This design was run with a modified .lib file in place of the original IHP SG13G2 PDK's. Gate delays, capacitances and power were changed (see the excerpt below), so these are not the results of the original IHP SG13G2. The PDK's .lef, .gds and wire RC files are unchanged.

## config.mk

```make
export PLATFORM = ihp-sg13g2
export DESIGN_NAME = id_ex_alu_issue
export DESIGN_NICKNAME = d
export VERILOG_FILES = /design/src/rtl/alu_pkg.sv /design/src/rtl/alu_ctrl_decode.sv /design/src/rtl/id_ex_alu_issue.sv
export SDC_FILE = /design/constraint.sdc
export NUM_CORES = 1
export LEC_CHECK = 0
export BUFFER_PORTS_ARGS = -buffer_cell sg13g2_buf_1
export CAP_MARGIN = 15
export CORE_MARGIN = 22
export CORE_UTILIZATION = 41
export CTS_CLUSTER_DIAMETER = 150
export CTS_CLUSTER_SIZE = 5
export DETAILED_ROUTE_END_ITERATION = 7
export LIB_FILES = /design/modified/sg13g2_stdcell_typ_1p20V_25C.lib
export PLACE_DENSITY_LB_ADDON = 0.2
export SLEW_MARGIN = 20
export SYNTH_ARGS = -nofsm -noshare
export SYNTH_HDL_FRONTEND = slang
export SYNTH_SLANG_ARGS = --single-unit
```

## constraint.sdc

```tcl
create_clock -name clk -period 2.9 [get_ports clk]
set_input_delay 0.145 -clock clk [delete_from_list [all_inputs] [get_ports clk]]
set_output_delay 0.145 -clock clk [all_outputs]
set_load 0.005 [all_outputs]
```

## src/rtl/alu_pkg.sv

```systemverilog
// ----------------------------------------------------------------------------
// alu_pkg
//   Shared encodings for the ID/EX issue stage and the bit-slice ALU:
//   - alu_op_e   : 3-bit slice opcode {aluop2,aluop1,aluop0}. Bit 2 doubles as
//                  the bit-0 carry-in, so SUB/SLT inject the +1 of two's complement.
//   - ctrl_aluop_e : 2-bit main-control ALUOp.
//   - FUNCT_*    : R-type funct field codes understood by the decoder.
// ----------------------------------------------------------------------------
package alu_pkg;

    typedef enum logic [2:0] {
        ALU_AND = 3'b000,
        ALU_OR  = 3'b001,
        ALU_ADD = 3'b010,
        ALU_SUB = 3'b110,
        ALU_SLT = 3'b111
    } alu_op_e;

    typedef enum logic [1:0] {
        CTRL_ADD   = 2'b00,  // lw / sw address generation
        CTRL_SUB   = 2'b01,  // beq compare
        CTRL_RTYPE = 2'b10,  // operation taken from funct
        CTRL_ORI   = 2'b11   // ori, zero-extended immediate
    } ctrl_aluop_e;

    localparam logic [5:0] FUNCT_ADD  = 6'b100000;
    localparam logic [5:0] FUNCT_ADDU = 6'b100001;
    localparam logic [5:0] FUNCT_SUB  = 6'b100010;
    localparam logic [5:0] FUNCT_SUBU = 6'b100011;
    localparam logic [5:0] FUNCT_AND  = 6'b100100;
    localparam logic [5:0] FUNCT_OR   = 6'b100101;
    localparam logic [5:0] FUNCT_SLT  = 6'b101010;

endpackage

```

## src/rtl/alu_ctrl_decode.sv

```systemverilog
// ----------------------------------------------------------------------------
// alu_ctrl_decode
//   Combinational ALU control: translates main-control ALUOp plus the R-type
//   funct field into the 3-bit slice opcode.
//   Ports:
//     ctrl_aluop in  2  main-control ALUOp
//     funct      in  6  instr[5:0]
//     aluop      out 3  slice opcode {aluop2,aluop1,aluop0}
//     illegal    out 1  R-type funct not supported (opcode falls back to ADD)
// ----------------------------------------------------------------------------
module alu_ctrl_decode
    import alu_pkg::*;
(
    input  logic [1:0] ctrl_aluop,
    input  logic [5:0] funct,
    output logic [2:0] aluop,
    output logic       illegal
);

    // NOTE: every output gets a default before the case so no path leaves it
    // unassigned; otherwise synthesis infers a latch.
    always_comb begin
        aluop   = ALU_ADD;
        illegal = 1'b0;
        unique case (ctrl_aluop)
            CTRL_ADD: aluop = ALU_ADD;
            CTRL_SUB: aluop = ALU_SUB;
            CTRL_ORI: aluop = ALU_OR;
            default: begin
                case (funct)
                    FUNCT_ADD, FUNCT_ADDU: aluop = ALU_ADD;
                    FUNCT_SUB, FUNCT_SUBU: aluop = ALU_SUB;
                    FUNCT_AND:             aluop = ALU_AND;
                    FUNCT_OR:              aluop = ALU_OR;
                    FUNCT_SLT:             aluop = ALU_SLT;
                    default: begin
                        aluop   = ALU_ADD;
                        illegal = 1'b1;
                    end
                endcase
            end
        endcase
    end

endmodule

```

## src/rtl/id_ex_alu_issue.sv

```systemverilog
// ----------------------------------------------------------------------------
// id_ex_alu_issue
//   ID/EX pipeline register in front of the 32-bit bit-slice ALU. Captures the
//   decoded instruction, resolves ALU control, builds A/B operands and carries
//   the memory/writeback control bits. Valid/ready on both sides, with flush.
//
//   Build option: define ALU_FWD_EN to enable MEM/WB operand forwarding at
//   capture. Without it the fwd_* ports are present but ignored.
//
//   Ports:
//     clk, reset_n                   clock, async active-low reset
//     in_valid / in_ready            ID-side handshake
//     ctrl_aluop, funct, alusrc, imm decoded control and immediate
//     rs_num, rt_num, rs_data, rt_data  source registers and read data
//     dst, regwrite, memread, memwrite, memtoreg  carried-through control
//     flush                          kill the entry (branch taken)
//     out_valid / out_ready          EX-side handshake
//     ex_a, ex_b, ex_aluop, ex_store ALU operands, slice opcode, store data
//     ex_dst, ex_regwrite, ex_memread, ex_memwrite, ex_memtoreg, ex_illegal
//     fwd_{mem,wb}_{we,dst,data}     forwarding sources
// ----------------------------------------------------------------------------
module id_ex_alu_issue
    import alu_pkg::*;
#(
    parameter int W    = 32,
    parameter int REGW = 5
) (
    input  logic            clk,
    input  logic            reset_n,
    input  logic            in_valid,
    output logic            in_ready,
    input  logic [1:0]      ctrl_aluop,
    input  logic [5:0]      funct,
    input  logic            alusrc,
    input  logic [15:0]     imm,
    input  logic [REGW-1:0] rs_num,
    input  logic [REGW-1:0] rt_num,
    input  logic [W-1:0]    rs_data,
    input  logic [W-1:0]    rt_data,
    input  logic [REGW-1:0] dst,
    input  logic            regwrite,
    input  logic            memread,
    input  logic            memwrite,
    input  logic            memtoreg,
    input  logic            flush,
    output logic            out_valid,
    input  logic            out_ready,
    output logic [W-1:0]    ex_a,
    output logic [W-1:0]    ex_b,
    output logic [2:0]      ex_aluop,
    output logic [W-1:0]    ex_store,
    output logic [REGW-1:0] ex_dst,
    output logic            ex_regwrite,
    output logic            ex_memread,
    output logic            ex_memwrite,
    output logic            ex_memtoreg,
    output logic            ex_illegal,
    input  logic            fwd_mem_we,
    input  logic            fwd_wb_we,
    input  logic [REGW-1:0] fwd_mem_dst,
    input  logic [REGW-1:0] fwd_wb_dst,
    input  logic [W-1:0]    fwd_mem_data,
    input  logic [W-1:0]    fwd_wb_data
);

    // Reset asserts asynchronously but releases on a clock edge, so no flop
    // sees reset_n rise close to the clock.
    logic [1:0] rst_sync;
    logic       rst_int_n;

    // NOTE: state registers use non-blocking assignment so every flop samples
    // pre-edge values regardless of block ordering.
    always_ff @(posedge clk or negedge reset_n) begin
        if (!reset_n) rst_sync <= 2'b00;
        else          rst_sync <= {rst_sync[0], 1'b1};
    end
    assign rst_int_n = rst_sync[1];

    // ------------------------------------------------------------------
    // Operand selection
    // ------------------------------------------------------------------
    logic [W-1:0] rs_op;
    logic [W-1:0] rt_op;

`ifdef ALU_FWD_EN
    // MEM is younger than WB, so it wins when both target the same register.
    // Register 0 is hard-wired to zero and is never forwarded.
    function automatic logic [W-1:0] fwd_sel(input logic [REGW-1:0] num,
                                             input logic [W-1:0]    rf_data);
        if (fwd_mem_we && fwd_mem_dst == num && num != '0) return fwd_mem_data;
        if (fwd_wb_we  && fwd_wb_dst  == num && num != '0) return fwd_wb_data;
        return rf_data;
    endfunction

    assign rs_op = fwd_sel(rs_num, rs_data);
    assign rt_op = fwd_sel(rt_num, rt_data);
`else
    logic unused_fwd;
    assign rs_op      = rs_data;
    assign rt_op      = rt_data;
    assign unused_fwd = ^{fwd_mem_we, fwd_wb_we, fwd_mem_dst, fwd_wb_dst,
                          fwd_mem_data, fwd_wb_data, rs_num, rt_num};
`endif

    // ori zero-extends; every other immediate use sign-extends.
    logic [W-1:0] imm_ext;
    logic [W-1:0] b_op;

    always_comb begin
        if (ctrl_aluop == CTRL_ORI) imm_ext = {{(W-16){1'b0}}, imm};
        else                        imm_ext = {{(W-16){imm[15]}}, imm};
    end
    assign b_op = alusrc ? imm_ext : rt_op;

    // ------------------------------------------------------------------
    // ALU control
    // ------------------------------------------------------------------
    logic [2:0] dec_aluop;
    logic       dec_illegal;

    alu_ctrl_decode u_decode (
        .ctrl_aluop (ctrl_aluop),
        .funct      (funct),
        .aluop      (dec_aluop),
        .illegal    (dec_illegal)
    );

    // ------------------------------------------------------------------
    // Handshake and pipeline register
    // ------------------------------------------------------------------
    logic capture;

    assign in_ready = !out_valid || out_ready;
    assign capture  = in_valid && in_ready;

    always_ff @(posedge clk or negedge rst_int_n) begin
        if (!rst_int_n) begin
            out_valid   <= 1'b0;
            ex_a        <= '0;
            ex_b        <= '0;
            ex_aluop    <= '0;
            ex_store    <= '0;
            ex_dst      <= '0;
            ex_regwrite <= 1'b0;
            ex_memread  <= 1'b0;
            ex_memwrite <= 1'b0;
            ex_memtoreg <= 1'b0;
            ex_illegal  <= 1'b0;
        end else if (flush) begin
            // Kill wins over a same-cycle capture; side-effecting controls are
            // cleared so a stray consumer cannot write state.
            out_valid   <= 1'b0;
            ex_regwrite <= 1'b0;
            ex_memread  <= 1'b0;
            ex_memwrite <= 1'b0;
        end else if (capture) begin
            out_valid   <= 1'b1;
            ex_a        <= rs_op;
            ex_b        <= b_op;
            ex_aluop    <= dec_aluop;
            ex_store    <= rt_op;
            ex_dst      <= dst;
            ex_regwrite <= regwrite && !dec_illegal;
            ex_memread  <= memread;
            ex_memwrite <= memwrite && !dec_illegal;
            ex_memtoreg <= memtoreg;
            ex_illegal  <= dec_illegal;
        end else if (out_ready) begin
            // Downstream took the entry and nothing replaced it.
            out_valid <= 1'b0;
        end
    end

endmodule

```

## ihp-sg13g2_excerpts/config.mk

```make
# Some lines of ihp-sg13g2/config.mk
# The design's config.mk overrides what is set with ?=.
export DONT_USE_CELLS += \
sg13g2_lgcp_1 \
sg13g2_sighold \
sg13g2_slgcp_1 \
sg13g2_dfrbp_2
export IO_PLACER_V ?= Metal2
export IO_PLACER_H ?= Metal3
export CORE_MARGIN ?= 17.5
export PLACE_DENSITY ?= 0.65
export MIN_ROUTING_LAYER    ?= Metal2
export MAX_ROUTING_LAYER    ?= Metal5
```

## ihp-sg13g2_excerpts/tech.lef

```lef
# Some lines of ihp-sg13g2/lef/sg13g2_tech.lef
LAYER Metal1
  TYPE ROUTING ;
  DIRECTION HORIZONTAL ;
  PITCH 0.42 ;
  WIDTH 0.16 ;
END Metal1
LAYER Metal2
  TYPE ROUTING ;
  DIRECTION VERTICAL ;
  PITCH 0.48 ;
  WIDTH 0.20 ;
END Metal2
LAYER Metal3
  TYPE ROUTING ;
  DIRECTION HORIZONTAL ;
  PITCH 0.42 ;
  WIDTH 0.20 ;
END Metal3
LAYER Metal4
  TYPE ROUTING ;
  DIRECTION VERTICAL ;
  PITCH 0.48 ;
  WIDTH 0.20 ;
END Metal4
LAYER Metal5
  TYPE ROUTING ;
  DIRECTION HORIZONTAL ;
  PITCH 0.42 ;
  WIDTH 0.20 ;
END Metal5
# Some lines of ihp-sg13g2/lef/sg13g2_stdcell.lef
SITE CoreSite
  CLASS CORE ;
  SIZE 0.48 BY 3.78 ;
END CoreSite
```

## ihp-sg13g2_excerpts/setRC.tcl

```tcl
# Some lines of ihp-sg13g2/setRC.tcl
# kohm/um and pF/um, for estimates until the routed wires are extracted.
set_layer_rc -layer Metal2 -resistance 2.53519E-03 -capacitance 1.69121E-04
set_layer_rc -layer Metal3 -resistance 1.54329E-03 -capacitance 1.82832E-04
set_layer_rc -layer Metal4 -resistance 6.31424E-04 -capacitance 1.66454E-04
set_layer_rc -layer Metal5 -resistance 6.84051E-04 -capacitance 8.57431E-05
set_wire_rc -signal -resistance 2.07259E-03 -capacitance 1.73072E-04
set_wire_rc -clock -resistance 2.48603E-03 -capacitance 1.44812E-04
```

## ihp-sg13g2_excerpts/modified/cells.lib

```liberty
/* Modified .lib (not the original IHP SG13G2 values) */
/* An excerpt, not the whole library; the values are the modified ones that the flow read. Cells:
   for some kinds of gate, the type with the most total area after synthesis of the first run. It
   also covers part of the worst setup path after synthesis of the first run. Delay tables are given
   for some arcs of that path, cut to the rows and columns near its slews and loads. Where several
   tables fit an arc's edges, the slowest sets its delay; tables that set no delay on this path are
   left out. The other tables are samples, cut to their first index points. Other cells, attributes
   and tables are omitted. */
/* /design/modified/sg13g2_stdcell_typ_1p20V_25C.lib (modified) */
library (sg13g2_stdcell_typ_1p20V_25C) {
  delay_model : table_lookup;
  capacitive_load_unit (1,pf);
  leakage_power_unit : "1pW";
  time_unit : "1ns";
  voltage_unit : "1V";
  input_threshold_pct_fall : 50;
  input_threshold_pct_rise : 50;
  nom_voltage : 1.2;
  output_threshold_pct_fall : 50;
  output_threshold_pct_rise : 50;
  slew_lower_threshold_pct_fall : 20;
  slew_lower_threshold_pct_rise : 20;
  slew_upper_threshold_pct_fall : 80;
  slew_upper_threshold_pct_rise : 80;
  power_lut_template (POWER_7x7ds1) {
    variable_1 : input_transition_time;
    variable_2 : total_output_net_capacitance;
  }
  lu_table_template (TIMING_DELAY_7x7ds1) {
    variable_1 : input_net_transition;
    variable_2 : total_output_net_capacitance;
  }
  power_lut_template (passive_POWER_7x1ds1) {
    variable_1 : input_transition_time;
  }
  cell (sg13g2_a21oi_1) {
    area : 9.072;
    cell_leakage_power : 107.608;
    pin (Y) {
      direction : "output";
      function : "!((A1*A2)+B1)";
      max_capacitance : 0.3;
      timing () {
        related_pin : "A1";
        timing_sense : negative_unate;
        timing_type : combinational;
        cell_rise (TIMING_DELAY_7x7ds1) {
          index_1 ("0.0186, 0.0966");
          index_2 ("0.001, 0.0234, 0.039");
          values ( \
            "0.0788091, 0.300221, 0.451476", \
            "0.122048, 0.354752, 0.50672" \
          );
        }
      }
      internal_power () {
        related_pin : "B1";
        rise_power (POWER_7x7ds1) {
          index_1 ("0.0186, 0.0966, 0.174");
          index_2 ("0.001, 0.0234, 0.039");
          values ( \
            "0.00275597, 0.00330585, 0.00325512", \
            "0.00268293, 0.00300001, 0.00305904", \
            "0.00287217, 0.00290594, 0.00297906" \
          );
        }
      }
    }
    pin (A1) {
      direction : "input";
      capacitance : 0.00301392;
    }
    pin (A2) {
      direction : "input";
      capacitance : 0.00304949;
    }
    pin (B1) {
      direction : "input";
      capacitance : 0.00287829;
    }
  }
  cell (sg13g2_and2_1) {
    area : 9.072;
    cell_leakage_power : 163.756;
    pin (X) {
      direction : "output";
      function : "(A*B)";
      max_capacitance : 0.3;
      timing () {
        related_pin : "A";
        timing_sense : positive_unate;
        timing_type : combinational;
        cell_rise (TIMING_DELAY_7x7ds1) {
          index_1 ("0.0186, 0.0966, 0.174");
          index_2 ("0.001, 0.0234");
          values ( \
            "0.104087, 0.212079", \
            "0.154625, 0.264145", \
            "0.187789, 0.298606" \
          );
        }
      }
    }
    pin (A) {
      direction : "input";
      capacitance : 0.00266969;
    }
    pin (B) {
      direction : "input";
      capacitance : 0.00266293;
    }
  }
  cell (sg13g2_buf_8) {
    area : 23.5872;
    cell_leakage_power : 1378.45;
    pin (X) {
      direction : "output";
      function : "A";
      max_capacitance : 2.4;
      timing () {
        related_pin : "A";
        timing_sense : positive_unate;
        timing_type : combinational;
        cell_rise (TIMING_DELAY_7x7ds1) {
          index_1 ("0.0186, 0.0966");
          index_2 ("0.001, 0.1872");
          values ( \
            "0.0810121, 0.186631", \
            "0.135834, 0.243158" \
          );
        }
      }
    }
    pin (A) {
      direction : "input";
      capacitance : 0.00830881;
    }
  }
  cell (sg13g2_dfrbpq_1) {
    area : 48.9888;
    cell_leakage_power : 663.671;
    pin (Q) {
      direction : "output";
      function : "IQ";
      max_capacitance : 0.3;
      timing () {
        related_pin : "CLK";
        timing_sense : non_unate;
        timing_type : rising_edge;
        cell_fall (TIMING_DELAY_7x7ds1) {
          index_1 ("0.0186, 0.0966");
          index_2 ("0.001, 0.0234, 0.039");
          values ( \
            "0.175885, 0.238395, 0.277853", \
            "0.218759, 0.281412, 0.321027" \
          );
        }
      }
    }
    pin (CLK) {
      direction : "input";
      capacitance : 0.00296356;
      internal_power () {
        rise_power (passive_POWER_7x1ds1) {
          index_1 ("0.0186, 0.0966, 0.174");
          values ( \
            "0.0167911, 0.016204, 0.0162441" \
          );
        }
      }
    }
    pin (D) {
      direction : "input";
      capacitance : 0.00151899;
    }
    pin (RESET_B) {
      direction : "input";
      capacitance : 0.00544273;
    }
    ff (IQ,IQN) {
      clear : "RESET_B'";
      clocked_on : "CLK";
      next_state : "D";
    }
  }
  cell (sg13g2_inv_1) {
    area : 5.4432;
    cell_leakage_power : 96.3949;
    pin (Y) {
      direction : "output";
      function : "!(A)";
      max_capacitance : 0.3;
      timing () {
        related_pin : "A";
        timing_sense : negative_unate;
        timing_type : combinational;
        cell_rise (TIMING_DELAY_7x7ds1) {
          index_1 ("0.0186, 0.0966");
          index_2 ("0.001, 0.0234");
          values ( \
            "0.0366052, 0.151116", \
            "0.0709035, 0.226735" \
          );
        }
      }
    }
    pin (A) {
      direction : "input";
      capacitance : 0.00243733;
    }
  }
  cell (sg13g2_mux2_1) {
    area : 18.144;
    cell_leakage_power : 362.118;
    pin (X) {
      direction : "output";
      function : "(!S*A0)+(S*A1)";
      max_capacitance : 0.3;
      timing () {
        related_pin : "S";
        timing_sense : negative_unate;
        timing_type : combinational;
        when : "(A0 * !A1)";
        cell_fall (TIMING_DELAY_7x7ds1) {
          index_1 ("0.0186, 0.0966");
          index_2 ("0.001, 0.0234, 0.039");
          values ( \
            "0.171873, 0.253808, 0.298606", \
            "0.21327, 0.295116, 0.340065" \
          );
        }
      }
      internal_power () {
        related_pin : "S";
        rise_power (POWER_7x7ds1) {
          index_1 ("0.0186, 0.0966, 0.174");
          index_2 ("0.001, 0.0234, 0.039");
          values ( \
            "0.00934907, 0.00974109, 0.00976942", \
            "0.00925499, 0.00962713, 0.00968728", \
            "0.00922286, 0.00952207, 0.00958552" \
          );
        }
      }
    }
    pin (A0) {
      direction : "input";
      capacitance : 0.00222444;
    }
    pin (A1) {
      direction : "input";
      capacitance : 0.00230769;
    }
    pin (S) {
      direction : "input";
      capacitance : 0.00404025;
    }
  }
  cell (sg13g2_nand2_1) {
    area : 7.2576;
    cell_leakage_power : 110.494;
    pin (Y) {
      direction : "output";
      function : "!(A*B)";
      max_capacitance : 0.3;
    }
    pin (A) {
      direction : "input";
      capacitance : 0.00349198;
    }
    pin (B) {
      direction : "input";
      capacitance : 0.00360353;
    }
  }
  cell (sg13g2_nand2b_2) {
    area : 14.5152;
    pin (Y) {
      direction : "output";
      function : "!(!A_N*B)";
      max_capacitance : 0.6;
      timing () {
        related_pin : "B";
        timing_sense : negative_unate;
        timing_type : combinational;
        cell_rise (TIMING_DELAY_7x7ds1) {
          index_1 ("0.0186, 0.0966");
          index_2 ("0.001, 0.0468");
          values ( \
            "0.0226727, 0.0968908", \
            "0.0433063, 0.14474" \
          );
        }
      }
    }
    pin (A_N) {
      direction : "input";
      capacitance : 0.00266161;
    }
    pin (B) {
      direction : "input";
      capacitance : 0.00679495;
    }
  }
  cell (sg13g2_nor2_1) {
    area : 7.2576;
    cell_leakage_power : 116.922;
    pin (Y) {
      direction : "output";
      function : "!(A+B)";
      max_capacitance : 0.3;
    }
    pin (A) {
      direction : "input";
      capacitance : 0.003588;
    }
    pin (B) {
      direction : "input";
      capacitance : 0.00344449;
    }
  }
  cell (sg13g2_nor2_2) {
    area : 10.8864;
    pin (Y) {
      direction : "output";
      function : "!(A+B)";
      max_capacitance : 0.3;
      timing () {
        related_pin : "B";
        timing_sense : negative_unate;
        timing_type : combinational;
        cell_rise (TIMING_DELAY_7x7ds1) {
          index_1 ("0.0186, 0.0966");
          index_2 ("0.001, 0.0234, 0.039");
          values ( \
            "0.0298185, 0.0953445, 0.139176", \
            "0.0495215, 0.127912, 0.172728" \
          );
        }
      }
    }
    pin (A) {
      direction : "input";
      capacitance : 0.00684792;
    }
    pin (B) {
      direction : "input";
      capacitance : 0.0066131;
    }
  }
  cell (sg13g2_o21ai_1) {
    area : 9.072;
    cell_leakage_power : 122.841;
    pin (Y) {
      direction : "output";
      function : "!((A1+A2)*B1)";
      max_capacitance : 0.3;
      timing () {
        related_pin : "A1";
        timing_sense : negative_unate;
        timing_type : combinational;
        cell_rise (TIMING_DELAY_7x7ds1) {
          index_1 ("0.0186, 0.0966, 0.174");
          index_2 ("0.001, 0.0234, 0.039");
          values ( \
            "0.0621626, 0.207973, 0.307815", \
            "0.0886739, 0.23811, 0.338215", \
            "0.105912, 0.263901, 0.364373" \
          );
        }
      }
    }
    pin (A1) {
      direction : "input";
      capacitance : 0.0030344;
    }
    pin (A2) {
      direction : "input";
      capacitance : 0.00300654;
    }
    pin (B1) {
      direction : "input";
      capacitance : 0.00288867;
    }
  }
  cell (sg13g2_tiehi) {
    area : 7.2576;
    cell_leakage_power : 79.5506;
    pin (L_HI) {
      direction : "output";
      function : "1";
    }
  }
}
```

(results with the modified .lib)
* Yosys cells after proc, flatten, opt, wreduce, memory -nomap -nowiden
Cells that the tools add are included.
Operators by class: divide/modulo/power cells 0, magnitude comparators 0, equal/unequal tests 9, mux-type cells 15, add/sub/neg operators 0, $mul 0, reductions and logical operators 13, bitwise logic cells 1, shift-type cells 0
Operators with widths (count):
- 32-bit 2-to-1 mux | 2
- 6-bit == test (second input constant) | 7
- 3-bit case mux with 4 select lines | 1
- 1-bit 2-to-1 mux | 11
- 3-bit case mux with 3 select lines | 1
- 7-bit OR reduction | 1
- 1-bit logical AND | 3
- 3-bit nonzero test | 1
- 3-bit OR reduction | 1
- 2-bit by 1-bit == test with 1-bit output (second input constant) | 1
- 2-bit == test (second input constant) | 1
- 1-bit zero test | 2
- 2-bit zero test | 1
- 2-bit AND reduction | 1
- 2-bit nonzero test | 1
- 2-bit OR reduction | 1
- 1-bit logical OR | 1
- 1-bit inverter | 1
Word-level totals: bits in latches 0, memory bits (read-only) 0, memory bits (writable) 0, memories 0, register bits after elaboration 112

* Depth between registers and ports, before layout
Gate-level depths: netlist of the first run.
word-level depth 8, mapped depth 8

* Hierarchy
From an unflattened synthesis of the first run, not the netlist that was laid out.
Second synthesis, totals: cells, all modules 326, area, all modules 8825.2 µm²
By module, submodules not included:
- id_ex_alu_issue | times used 1, area each 8642.0 µm², cells each 307, sequential area each 5486.7 µm²
- alu_ctrl_decode | times used 1, area each 183.3 µm², cells each 19, sequential area each 0.0 µm²

* Least setup slack after synthesis of the first run
No wires, ideal clock.
path type register -> register, start register out_valid, end register ex_store[22], required time 2758 ps, setup time 142 ps, stages on the path, launching flop included 8, path slack 1754 ps, period minus slack after synthesis 1146 ps, buffers on the path 3, arrival 1004 ps, cell sequence dfrbpq_1 -> nand2b_2 -> nand2_2 -> nor2_2 -> buf_8 -> buf_16 -> buf_16 -> mux2_1
On the way: cells in the longest elaborated chain, start to end 4
RTL lines:
- start: declaration | RTL line id_ex_alu_issue.sv:46 | output logic out_valid,
- start signal: assignment | RTL line id_ex_alu_issue.sv:138 | out_valid <= 1'b0;
- start signal: assignment | RTL line id_ex_alu_issue.sv:152 | out_valid <= 1'b0;
- start signal: assignment | RTL line id_ex_alu_issue.sv:157 | out_valid <= 1'b1;
- 1-bit zero test | RTL line id_ex_alu_issue.sv:133 | assign in_ready = !out_valid || out_ready;
- 1-bit logical OR | RTL line id_ex_alu_issue.sv:133
- via in_ready | RTL line id_ex_alu_issue.sv:31 | output logic in_ready,
- 1-bit logical AND | RTL line id_ex_alu_issue.sv:134 | assign capture = in_valid && in_ready;
- 2-bit AND reduction (no source line)
- end signal: assignment | RTL line id_ex_alu_issue.sv:161 | ex_store <= rt_op;
- end: declaration | RTL line id_ex_alu_issue.sv:51 | output logic [W-1:0] ex_store,
The timed path passes the listed nets, and every way through them passes these cells. A chain may end at the register's enable or synchronous reset.

* Worst setup path after layout of the first run
start input port flush, end register ex_store[17]
On the way: cells in the longest elaborated chain, start to end 2
RTL lines:
- start: declaration | RTL line id_ex_alu_issue.sv:45 | input logic flush,
- 1-bit inverter (no source line)
- 2-bit AND reduction (no source line)
No other way between the ends.

* Cells and area after synthesis of the first run, for the excerpt's cell types
Cells by type:
- dfrbpq_1 | count 112, total area 5486.7 µm²
- mux2_1 | count 71, total area 1288.2 µm²
- a21oi_1 | count 49, total area 444.5 µm²
- buf_8 | count 17, total area 401.0 µm²
- nor2_1 | count 33, total area 239.5 µm²
- and2_1 | count 17, total area 154.2 µm²
- o21ai_1 | count 7, total area 63.5 µm²
- nand2_1 | count 7, total area 50.8 µm²
- inv_1 | count 6, total area 32.7 µm²
- nand2b_2 | count 1, total area 14.5 µm²
- nor2_2 | count 1, total area 10.9 µm²
- tiehi | count 1, total area 7.3 µm²
- other types (11) | count 39, total area 549.8 µm²
- all cells | count 361, total area 8743.6 µm²

* Worst setup path after synthesis of the first run, arc by arc
No wires, ideal clock.
Launch: path type register -> register, clock arrival at the launching flip-flop 0.0000 ns
Arcs:
- dfrbpq_1 | timing arc CLK to Q, edge in and out rise to fall, slew at the input 0.0000 ns, fanout 2, output load 0.0117 pF, cell delay 0.1955 ns
- nand2b_2 | timing arc B to Y, edge in and out fall to rise, slew at the input 0.0514 ns, fanout 5, output load 0.0222 pF, cell delay 0.0709 ns
- nand2_2 | timing arc B to Y, edge in and out rise to fall, slew at the input 0.0691 ns, fanout 3, output load 0.0127 pF, cell delay 0.0859 ns
- nor2_2 | timing arc B to Y, edge in and out fall to rise, slew at the input 0.0604 ns, fanout 1, output load 0.0084 pF, cell delay 0.0645 ns
- buf_8 | timing arc A to X, edge in and out rise to rise, slew at the input 0.0572 ns, fanout 7, output load 0.0675 pF, cell delay 0.1461 ns
- buf_16 | timing arc A to X, edge in and out rise to rise, slew at the input 0.0694 ns, fanout 10, output load 0.0841 pF, cell delay 0.1408 ns
- buf_16 | timing arc A to X, edge in and out rise to rise, slew at the input 0.0532 ns, fanout 10, output load 0.0402 pF, cell delay 0.1167 ns
- mux2_1 | timing arc S to X, edge in and out rise to fall, slew at the input 0.0370 ns, fanout 1, output load 0.0015 pF, cell delay 0.1836 ns
End of the path: arrival 1.0040 ns, required time 2.7580 ns, path slack 1.7541 ns

(results with the modified .lib)
==> qor.yml, run 1 <==
run_status:
  run_status: "finished, violations left"
  violations_in_the_final_reports: "fanout limit"
yosys:
  synth_cells: 361
  synth.lib_cells_used.distinct: 23
  mappedNetlistNets: 550
  yosys_register_bits: 112
  post_synth_instance_area_um2: 8744
  synth-warning-count: 1
  synth.yosys.seq_area_share_pct: 62.75
  synthesized_area_per_cell_um2: 24.22
global_route:
  grt_pass1_wl_um: 31450
  antenna_found_initial: 0
  grt_overflow: 0
  gr-usage-all-layers_pct: 7.870
  largest_net_degree_at_the_start_of_global_routing: 17
  number_of_global_route_vias_before_repair: 4235
clock_network:
  clock_tree.root_cell: "buf_8"
  cts.htree.levels: 4
  clock_tree_buffer_depth: 2
  tritoncts_clock_tree: "built"
  clk_pin_slew_ns: 0.05
  cts_num_sinks: 112
  tritoncts.num_buffers: 17
  worstSkewPairLatency_ns: 0.44
  cts_resized: 0
place:
  placedCellCount: 605
  dpl.hpwl_um: 16410
  buffer_ports.inserted: 213
  finalWeightedCongestion: 0.6051
timing:
  timing.final.max_slew_violations: 0
  aggregate_negative_setup_slack_ns: 0
  finalWorstPathRequiredPeriod_ns: 1.779
  max_freq_mhz: 562.0
  fin_crit_sh_pct: 61.36
  slew-limit-headroom_pct: 85.50
  tightestPinTransition_ns: 0.3635
  timing.final.setup_violations: 0
  rsz_0062_raised_after_global_routing: "false"
  fin_worst_skew_ns: 0.005333
  timing.final.hold_violations: 0
  drv_fanout: 1
layout:
  fillers: 1026
  fraction_of_final_layout_cells_with_drive_strength_greater_than_1_pct: 6.867
  synthToLayoutAreaGrowth_pct: 39.22
  finalNetCount: 890
  num_antenna_cells: 0
  layout_common_cells: "buf_1, dfrbpq_1, dlygate4sd3_1"
  commonest_non_fill_non_tap_cell_in_the_layout: "buf_1"
  multi_input_area_um2: 2693
  layout.area.seq_um2: 5487
  instances_no_fill: 699
floorplan:
  die_w_um: 190.0
  floorplan.core_area_um2: 20960
  num_rows: 38
  num_io_pins: 300
  tap_cells: 0
  die_h_um: 190.0
  initial_core_util_pct: 41.72
  die_area_um2: 36110
setup_path:
  timing.critical_path.arrival_ns: 2.09
  crit_slowest_cell: "dlygate4sd3_1"
  setup.worst_path.start_class: "input port"
  critical-path-max-stage-delay_ns: 0.55
  worst-endpoint-required_ns: 3.21
  kind_of_cell_adding_the_most_delay_to_the_critical_path: "buffers and inverters"
  reg2reg_setup_slack_ns: 1.18
  worst-path-max-fanout: 7
  critical_path_buf_inv_count: 5
  endpoint_kind: "flop"
  path_type_of_the_worst_setup_path: "in -> reg"
  cpMostUsedCell: "buf_1"
  cp_cell_sequence: "dlygate4sd3_1 > buf_1 > nor2_2 > buf_1 > buf_1 > buf_1 > mux2_1"
worst_hold_path:
  hold_path_class: "in -> reg"
power:
  cellPowerDensity_nw_per_um2: 476.3
  power.static_leakage_nw: 944.9
  ir_drop_uv: 3497
detailed_routing:
  remaining_drc_errors: 0
  dr_wl_metal4_um: 312
  dr_wl_metal3_um: 9976
  wl_per_cell_um: 29.84
  number_of_violations_reported_at_the_end_of_detailed_routing_iteration_0: 171
  routed_wl_um: 20860
  viasPerCell: 5.415
  antenna_left: 0
  vias: 3785
  drt-pass1-iter-count: 4
  routed_length_on_metal2_um: 10560
flow_run:
  max_capacitance_violation_total: 0
## logic make-up (layout without fill, tap and decap cells)
| logic type | after synthesis | count (layout) | synth area share, % |
|---|---|---|---|
| other | 1 | 1 | 0.08300 |
| AND/OR/NAND/NOR | 71 | 71 | 6.765 |
| flip-flops | 112 | 112 | 62.75 |
| AO/OA/AOI/OAI | 77 | 77 | 9.297 |
| multiplexers | 71 | 71 | 14.73 |
| buffers and inverters | 29 | 367 | 6.371 |
## area by class of cell
cell class	instances	share of cell area, %
sequential	112	45.07
multi-input combinational	219	22.12
timing repair buffer	343	26.26
clock buffer	17	6.156
tie	1	0.05962
inverter	7	0.3279
## registers in the layout, indices dropped and copies added (netlist names), 2 cells and up
signal / cells
ex_a: 32
ex_b: 32
ex_store: 32
ex_dst: 5
ex_aluop: 3
rst_sync: 2
## cells in the mapped netlist
| cell | n | area (um^2) |
|---|---|---|
| o21ai_1 | 7 | 63.50 |
| nand2_1 | 7 | 50.80 |
| nand2_2 | 2 | 21.77 |
| a21oi_1 | 49 | 444.5 |
| inv_1 | 6 | 32.66 |
| mux2_1 | 71 | 1288 |
| nand2b_2 | 1 | 14.52 |
| nand3_1 | 3 | 27.22 |
| dfrbpq_1 | 112 | 5487 |
| nor2_2 | 1 | 10.89 |
| nor3_1 | 3 | 27.22 |
| buf_1 | 1 | 7.258 |
| nor2b_1 | 1 | 9.072 |
| and2_1 | 17 | 154.2 |
| buf_8 | 17 | 401.0 |
| inv_2 | 1 | 7.258 |
| nor4_1 | 1 | 10.89 |
| buf_16 | 2 | 90.72 |
| buf_2 | 2 | 18.14 |
| tiehi | 1 | 7.258 |
| and3_1 | 2 | 25.40 |
| a21oi_2 | 21 | 304.8 |
| nor2_1 | 33 | 239.5 |
## timing repair
item                       in CTS  in global routing
hold buffers                   77                  0
setup endpoints to repair       0                  0
hold endpoints to repair       77                  0
setup buffers                   0                  0
## metal layers
layer	up-vias	track usage, %	share of wire (%)
Metal1	2014	-	-
Metal2	1730	19.09	51
Metal3	37	13.03	48
Metal4	4	0	1.5
Metal5	-	0	0.062
## stage by stage
step	area, um^2	total power, mW	worst slack [ns]	hold slack, ns	utilization [%]
finish	12170	5.798	1.121	0.06654	58.08
global route	12170	5.958	1.001	0.04921	58.08
CTS	12170	5.840	1.117	0.03669	58.08
detailed placement	10170	4.192	1.063	0.2115	48.50
global placement	10170	4.180	1.095	0.2115	48.50
floorplan	8744	3.956	0.1545	0.2105	-
## worst paths after layout
kind	start	endpoint	depth (start not counted)
max in group asynchronous	rst_sync[1]$_DFF_PN0_	ex_b[29]$_DFFE_PN0P_	3
worst min register to register	rst_sync[0]$_DFF_PN0_	rst_sync[1]$_DFF_PN0_	0
worst max-delay path	flush	ex_store[17]$_DFFE_PN0P_	7
worst max register to register	out_valid$_DFFE_PN0P_	ex_store[17]$_DFFE_PN0P_	7
min in group asynchronous	reset_n	rst_sync[0]$_DFF_PN0_	2
worst min-delay path	out_ready	out_valid$_DFFE_PN0P_	3
## worst register-to-register path, stage by stage, from the launching register on
cell      delay, ns
dfrbpq_1       0.23
nand2b_2       0.08
nand2_2        0.10
nor2_2         0.18
buf_1          0.28
buf_1          0.22
buf_1          0.24
mux2_1         0.25
## power breakdown
part / total, mW / switching [mW] / internal [mW]
Clock: 1.57 / 0.424 / 1.15
Combinational: 0.581 / 0.227 / 0.354
Sequential: 3.64 / 0.0728 / 3.57
Power figures use the tool's default switching activity.
==> inputs of run 2 (changes only) <==
Clock period 2.9 ns to 1.6 ns, I/O delays scaled along.
(results with the modified .lib)
==> qor.yml, run 2 (same netlist as run 1, synthesis figures left out) <==
setup_path:
  worstReg2RegEnd: "ex_dst[2]$_DFFE_PN0P_"
  cp_cell_sequence: "nand2b_2 > nand2_2 > nor2_2 > buf_8 > buf_4 > buf_1 > mux2_1"
  kind_of_cell_adding_the_most_delay_to_the_critical_path: "buffers and inverters"
  r2r-start: "out_valid$_DFFE_PN0P_"
  timing.critical_path.arrival_ns: 1.80
  worst-path-max-fanout: 7
  endpoint_kind: "flop"
  path_type_of_the_worst_setup_path: "reg -> reg"
  setup.worst_path.start_class: "flop"
  critical-path-max-stage-delay_ns: 0.24
  reg2reg_setup_slack_ns: 0.12
  crit_slowest_cell: "mux2_1"
  rr_worst_depth: 7
  worst-endpoint-required_ns: 1.92
  critical_path_buf_inv_count: 3
detailed_routing:
  vias: 3914
  remaining_drc_errors: 0
  routed_length_on_metal2_um: 11630
  routed_wl_um: 21960
  dr_wl_metal3_um: 10090
  antenna_left: 0
  dr_wl_metal4_um: 237
  wl_per_cell_um: 30.45
  drt-pass1-iter-count: 4
  number_of_violations_reported_at_the_end_of_detailed_routing_iteration_0: 153
  viasPerCell: 5.429
timing:
  fin_worst_skew_ns: 0.006361
  slew-limit-headroom_pct: 84.66
  max_freq_mhz: 675.3
  rsz_0062_raised_after_global_routing: "false"
  timing.final.setup_violations: 0
  fin_crit_sh_pct: 92.55
  timing.final.max_slew_violations: 0
  finalWorstPathRequiredPeriod_ns: 1.481
  tightestPinTransition_ns: 0.3847
  timing.final.hold_violations: 0
  drv_fanout: 1
clock_network:
  cts_num_sinks: 112
  clk_pin_slew_ns: 0.05
  tritoncts.num_buffers: 17
  clock_tree.root_cell: "buf_8"
  cts.htree.levels: 4
  tritoncts_clock_tree: "built"
  clock_tree_buffer_depth: 2
  worstSkewPairLatency_ns: 0.45
power:
  internal_power_mw: 9.390
  power.share.clock_pct: 28.4
  design_power_total_mw: 10.78
  sequential_power_share_pct: 61.3
  ir_drop_uv: 12410
  power.share.combinational_pct: 10.3
  cellPowerDensity_nw_per_um2: 855.5
  p_sw_mw: 1.388
  power.static_leakage_nw: 928.3
  power_switching_share_pct: 12.88
layout:
  layout_top_registers: "ex_a x32, ex_b x32, ex_store x32"
  num_antenna_cells: 0
  finalNetCount: 897
  layout_common_cells: "buf_1, dfrbpq_1, dlygate4sd3_1"
  instances_no_fill: 721
  fillers: 1008
  synthToLayoutAreaGrowth_pct: 44.10
  final_core_util_pct: 60.11
  commonest_non_fill_non_tap_cell_in_the_layout: "buf_1"
  fraction_of_final_layout_cells_with_drive_strength_greater_than_1_pct: 9.570
floorplan:
  tap_cells: 0
  die_h_um: 190.0
  num_rows: 38
  initial_core_util_pct: 41.72
  die_area_um2: 36110
  die_w_um: 190.0
  num_io_pins: 300
  floorplan.core_area_um2: 20960
place:
  buffer_ports.inserted: 213
  placedCellCount: 608
  finalWeightedCongestion: 0.6245
  dpl.hpwl_um: 16460
run_status:
  violations_in_the_final_reports: "fanout limit"
  run_status: "finished, violations left"
global_route:
  largest_net_degree_at_the_start_of_global_routing: 17
  grt_pass1_wl_um: 32400
  gr-usage-all-layers_pct: 8.177
  number_of_global_route_vias_before_repair: 4293
  grt_overflow: 0
  antenna_found_initial: 0
worst_hold_path:
  min_delay_path_depth: 4
  hold_path_class: "in -> reg"
  holdCritStartpoint: "funct[0]"
  holdPathEnd: "ex_aluop[0]$_DFFE_PN0P_"
flow_run:
  max_capacitance_violation_total: 0
-- run 2: final cells by class --
cell class                      instances  area, um^2  share of cell area (%)
Sequential cell                       112        5489                   43.56
Timing Repair Buffer                  350        3513                   27.88
Multi-Input combinational cell        219        2693                   21.37
Clock buffer                           32       858.2                   6.812
Tie cell                                1       7.258                 0.05760
Inverter                                7       39.92                  0.3168
-- run 2: through the flow --
step	hold slack [ns]	area (um^2)	TNS, ns	setup slack [ns]
after floorplan	0.1524	8745	-2.490	-0.02264
after global placement	0.2151	10410	0	0.06296
after detailed placement	0.2166	10420	-0.3474	-0.1054
after CTS	0.002532	12600	0	0.04349
after global routing	0.02846	12600	0	0.009233
final	0.03870	12600	0	0.1192
-- run 2: how the worst max path moves through the flow --
stage | from | endpoint | slack, ns | cells past startpoint
after floorplan | rst_sync[1]$_DFF_PN0_ | ex_a[0]$_DFFE_PN0P_ | -0.02 | 0
after global placement | out_ready | ex_dst[0]$_DFFE_PN0P_ | 0.06 | 7
final | out_valid$_DFFE_PN0P_ | ex_dst[2]$_DFFE_PN0P_ | 0.12 | 7
after CTS | out_valid$_DFFE_PN0P_ | ex_store[21]$_DFFE_PN0P_ | 0.04 | 7
after detailed placement | out_valid$_DFFE_PN0P_ | ex_store[20]$_DFFE_PN0P_ | -0.11 | 7
after global routing | out_valid$_DFFE_PN0P_ | ex_dst[2]$_DFFE_PN0P_ | 0.009 | 7
-- run 2: power by group through the flow --
stage / sequential (mW) / combinational, mW / clock, mW
detailed placement: 6.68 / 0.961 / 0
global route: 6.64 / 1.21 / 3.20
CTS: 6.61 / 1.13 / 3.11
finish: 6.61 / 1.11 / 3.06
floorplan: 6.71 / 0.430 / 0
global placement: 6.67 / 0.951 / 0
-- run 2: layer usage --
layer | global-route usage (%) | part of all wire (%)
Metal2 | 20.25 | 53
Metal5 | 0 | 0
Metal4 | 0 | 1.1
Metal3 | 13.23 | 46
-- run 2: what timing repair did --
| action | 4_1_cts | 5_1_grt |
|---|---|---|
| pin swaps | 1 | 0 |
| hold buffers | 79 | 0 |
| setup endpoints to repair | 6 | 3 |
| gates cloned | 0 | 0 |
| resized for setup | 0 | 1 |
| hold endpoints to repair | 80 | 0 |
| setup buffers | 2 | 0 |
-- run 2: worst min-delay path, stage by stage --
cell and delay [ns]:
buf_1 0.13, nor3_1 0.07, nor3_1 0.10, o21ai_1 0.06
==> inputs of run 3 (changes only) <==
Settings changed: CORE_UTILIZATION 41 to 35.
(results with the modified .lib)
==> qor.yml, run 3 (same netlist as run 1, synthesis figures left out) <==
setup_path:
  r2r-start: "out_valid$_DFFE_PN0P_"
  rr_worst_depth: 6
  cp_cell_sequence: "nand2b_2 > nand2_2 > nor2_2 > buf_4 > buf_1 > mux2_1"
  startpoint: "out_valid$_DFFE_PN0P_"
  crit_cells: 6
  kind_of_cell_adding_the_most_delay_to_the_critical_path: "buffers and inverters"
  path_type_of_the_worst_setup_path: "reg -> reg"
  endpoint_kind: "flop"
  reg2reg_setup_slack_ns: 0.14
  critical_path_buf_inv_count: 2
  critical-path-max-stage-delay_ns: 0.26
  crit_slowest_cell: "buf_4"
  worstReg2RegEnd: "ex_store[1]$_DFFE_PN0P_"
  timing.critical_path.arrival_ns: 1.78
  setup.worst_path.start_class: "flop"
  crit_end: "ex_store[1]$_DFFE_PN0P_"
  worst-endpoint-required_ns: 1.92
  worst-path-max-fanout: 7
layout:
  layout_common_cells: "buf_1, dfrbpq_1, dlygate4sd3_1"
  fraction_of_final_layout_cells_with_drive_strength_greater_than_1_pct: 8.966
  fillers: 1313
  area_of_all_placed_cells_without_fillers_um2: 12520
  finalNetCount: 901
  num_antenna_cells: 0
  commonest_non_fill_non_tap_cell_in_the_layout: "buf_1"
  synthToLayoutAreaGrowth_pct: 43.18
  instances_no_fill: 725
  multi_input_area_um2: 2693
  layout.area.seq_um2: 5489
  layout_top_registers: "ex_a x32, ex_b x32, ex_store x32"
floorplan:
  initial_core_util_pct: 35.73
  die_area_um2: 40830
  floorplan.core_area_um2: 24470
  die_h_um: 202.1
  num_io_pins: 300
  die_w_um: 202.1
  num_rows: 41
  tap_cells: 0
global_route:
  gr-usage-all-layers_pct: 7.214
  antenna_found_initial: 0
  number_of_global_route_vias_before_repair: 4273
  largest_net_degree_at_the_start_of_global_routing: 17
  grt_overflow: 0
  grt_pass1_wl_um: 32690
detailed_routing:
  dr_wl_metal3_um: 9898
  wl_per_cell_um: 30.18
  dr_wl_metal4_um: 62
  number_of_violations_reported_at_the_end_of_detailed_routing_iteration_0: 101
  antenna_left: 0
  routed_length_on_metal2_um: 11920
  routed_wl_um: 21880
  vias: 3806
  remaining_drc_errors: 0
  drt-pass1-iter-count: 4
  viasPerCell: 5.250
clock_network:
  tritoncts.num_buffers: 17
  cts_num_sinks: 112
  worstSkewPairLatency_ns: 0.45
  cts.htree.levels: 4
  clock_tree.root_cell: "buf_8"
  clock_tree_buffer_depth: 2
  clk_pin_slew_ns: 0.05
  tritoncts_clock_tree: "built"
power:
  power.share.combinational_pct: 10.2
  p_sw_mw: 1.371
  design_power_total_mw: 10.75
  power_switching_share_pct: 12.76
  cellPowerDensity_nw_per_um2: 858.3
  power.static_leakage_nw: 1224
  power.share.clock_pct: 28.3
  internal_power_mw: 9.373
  ir_drop_uv: 9355
  sequential_power_share_pct: 61.5
timing:
  finalWorstPathRequiredPeriod_ns: 1.460
  rsz_0062_raised_after_global_routing: "true"
  fin_worst_skew_ns: 0.005161
  aggregate_negative_setup_slack_ns: 0
  timing.final.setup_violations: 0
  timing.final.hold_violations: 0
  slew-limit-headroom_pct: 84.83
  fin_crit_sh_pct: 91.26
  drv_fanout: 1
  max_freq_mhz: 684.9
  timing.final.max_slew_violations: 0
  tightestPinTransition_ns: 0.3804
run_status:
  run_status: "finished, violations left"
  violations_in_the_final_reports: "fanout limit"
place:
  placedCellCount: 613
  buffer_ports.inserted: 213
  finalWeightedCongestion: 0.5906
  placement.cell_area_um2: 10340
  dpl.hpwl_um: 16920
worst_hold_path:
  hold_path_class: "in -> reg"
  holdCritStartpoint: "funct[0]"
flow_run:
  max_capacitance_violation_total: 0
## run 3: final cells by class
type	count	share of cell area [%]
clock buffers	32	6.855
inverters	7	0.3188
multi-input cells	219	21.51
flip-flops and latches	112	43.84
tie cells	1	0.05797
repair buffers	354	27.42
## run 3: metal layers
| layer | up-vias | part of all wire, % | track usage [%] |
|---|---|---|---|
| Metal1 | 2058 | - | - |
| Metal2 | 1734 | 54 | 17.89 |
| Metal3 | 14 | 45 | 11.65 |
| Metal4 | 0 | 0.28 | 0 |
| Metal5 | - | 0 | 0 |
## run 3: worst min-delay path: cells and delay by family
family	cells	cell delay, ns
AOI/OAI and AO/OA	1	0.06
buffers and inverters	1	0.13
and+or+nand+nor	2	0.17
## run 3: power by group through the flow
stage	registers (mW)	logic (mW)	clock network (mW)
detailed placement	6.69	0.950	0
floorplan	6.71	0.430	0
global route	6.65	1.20	3.21
global placement	6.67	0.942	0
finish	6.61	1.09	3.04
CTS	6.62	1.11	3.10
## run 3: how the worst min path moves through the flow
stage / end / cells past startpoint
floorplan: ex_memread$_DFFE_PN0P_ / 1
global placement: rst_sync[1]$_DFF_PN0_ / 0
detailed placement: rst_sync[1]$_DFF_PN0_ / 0
CTS: ex_aluop[0]$_DFFE_PN0P_ / 4
global route: ex_aluop[0]$_DFFE_PN0P_ / 4
finish: ex_aluop[0]$_DFFE_PN0P_ / 4
## run 3: stage by stage
stage               util, %  worst slack [ns]  hold WS, ns
global placement      42.21           0.04866       0.2127
global route          51.15         -0.002313      0.02710
floorplan                 -          -0.02264       0.1524
detailed placement    42.24           0.01178       0.2138
CTS                   51.02           0.01287      0.01028
finish                51.15            0.1399      0.03558
## run 3: timing repair
item	in CTS	in global routing
setup endpoints to repair	0	15
hold buffers	79	0
hold endpoints to repair	84	0
resized for setup	0	4
setup buffers	0	1
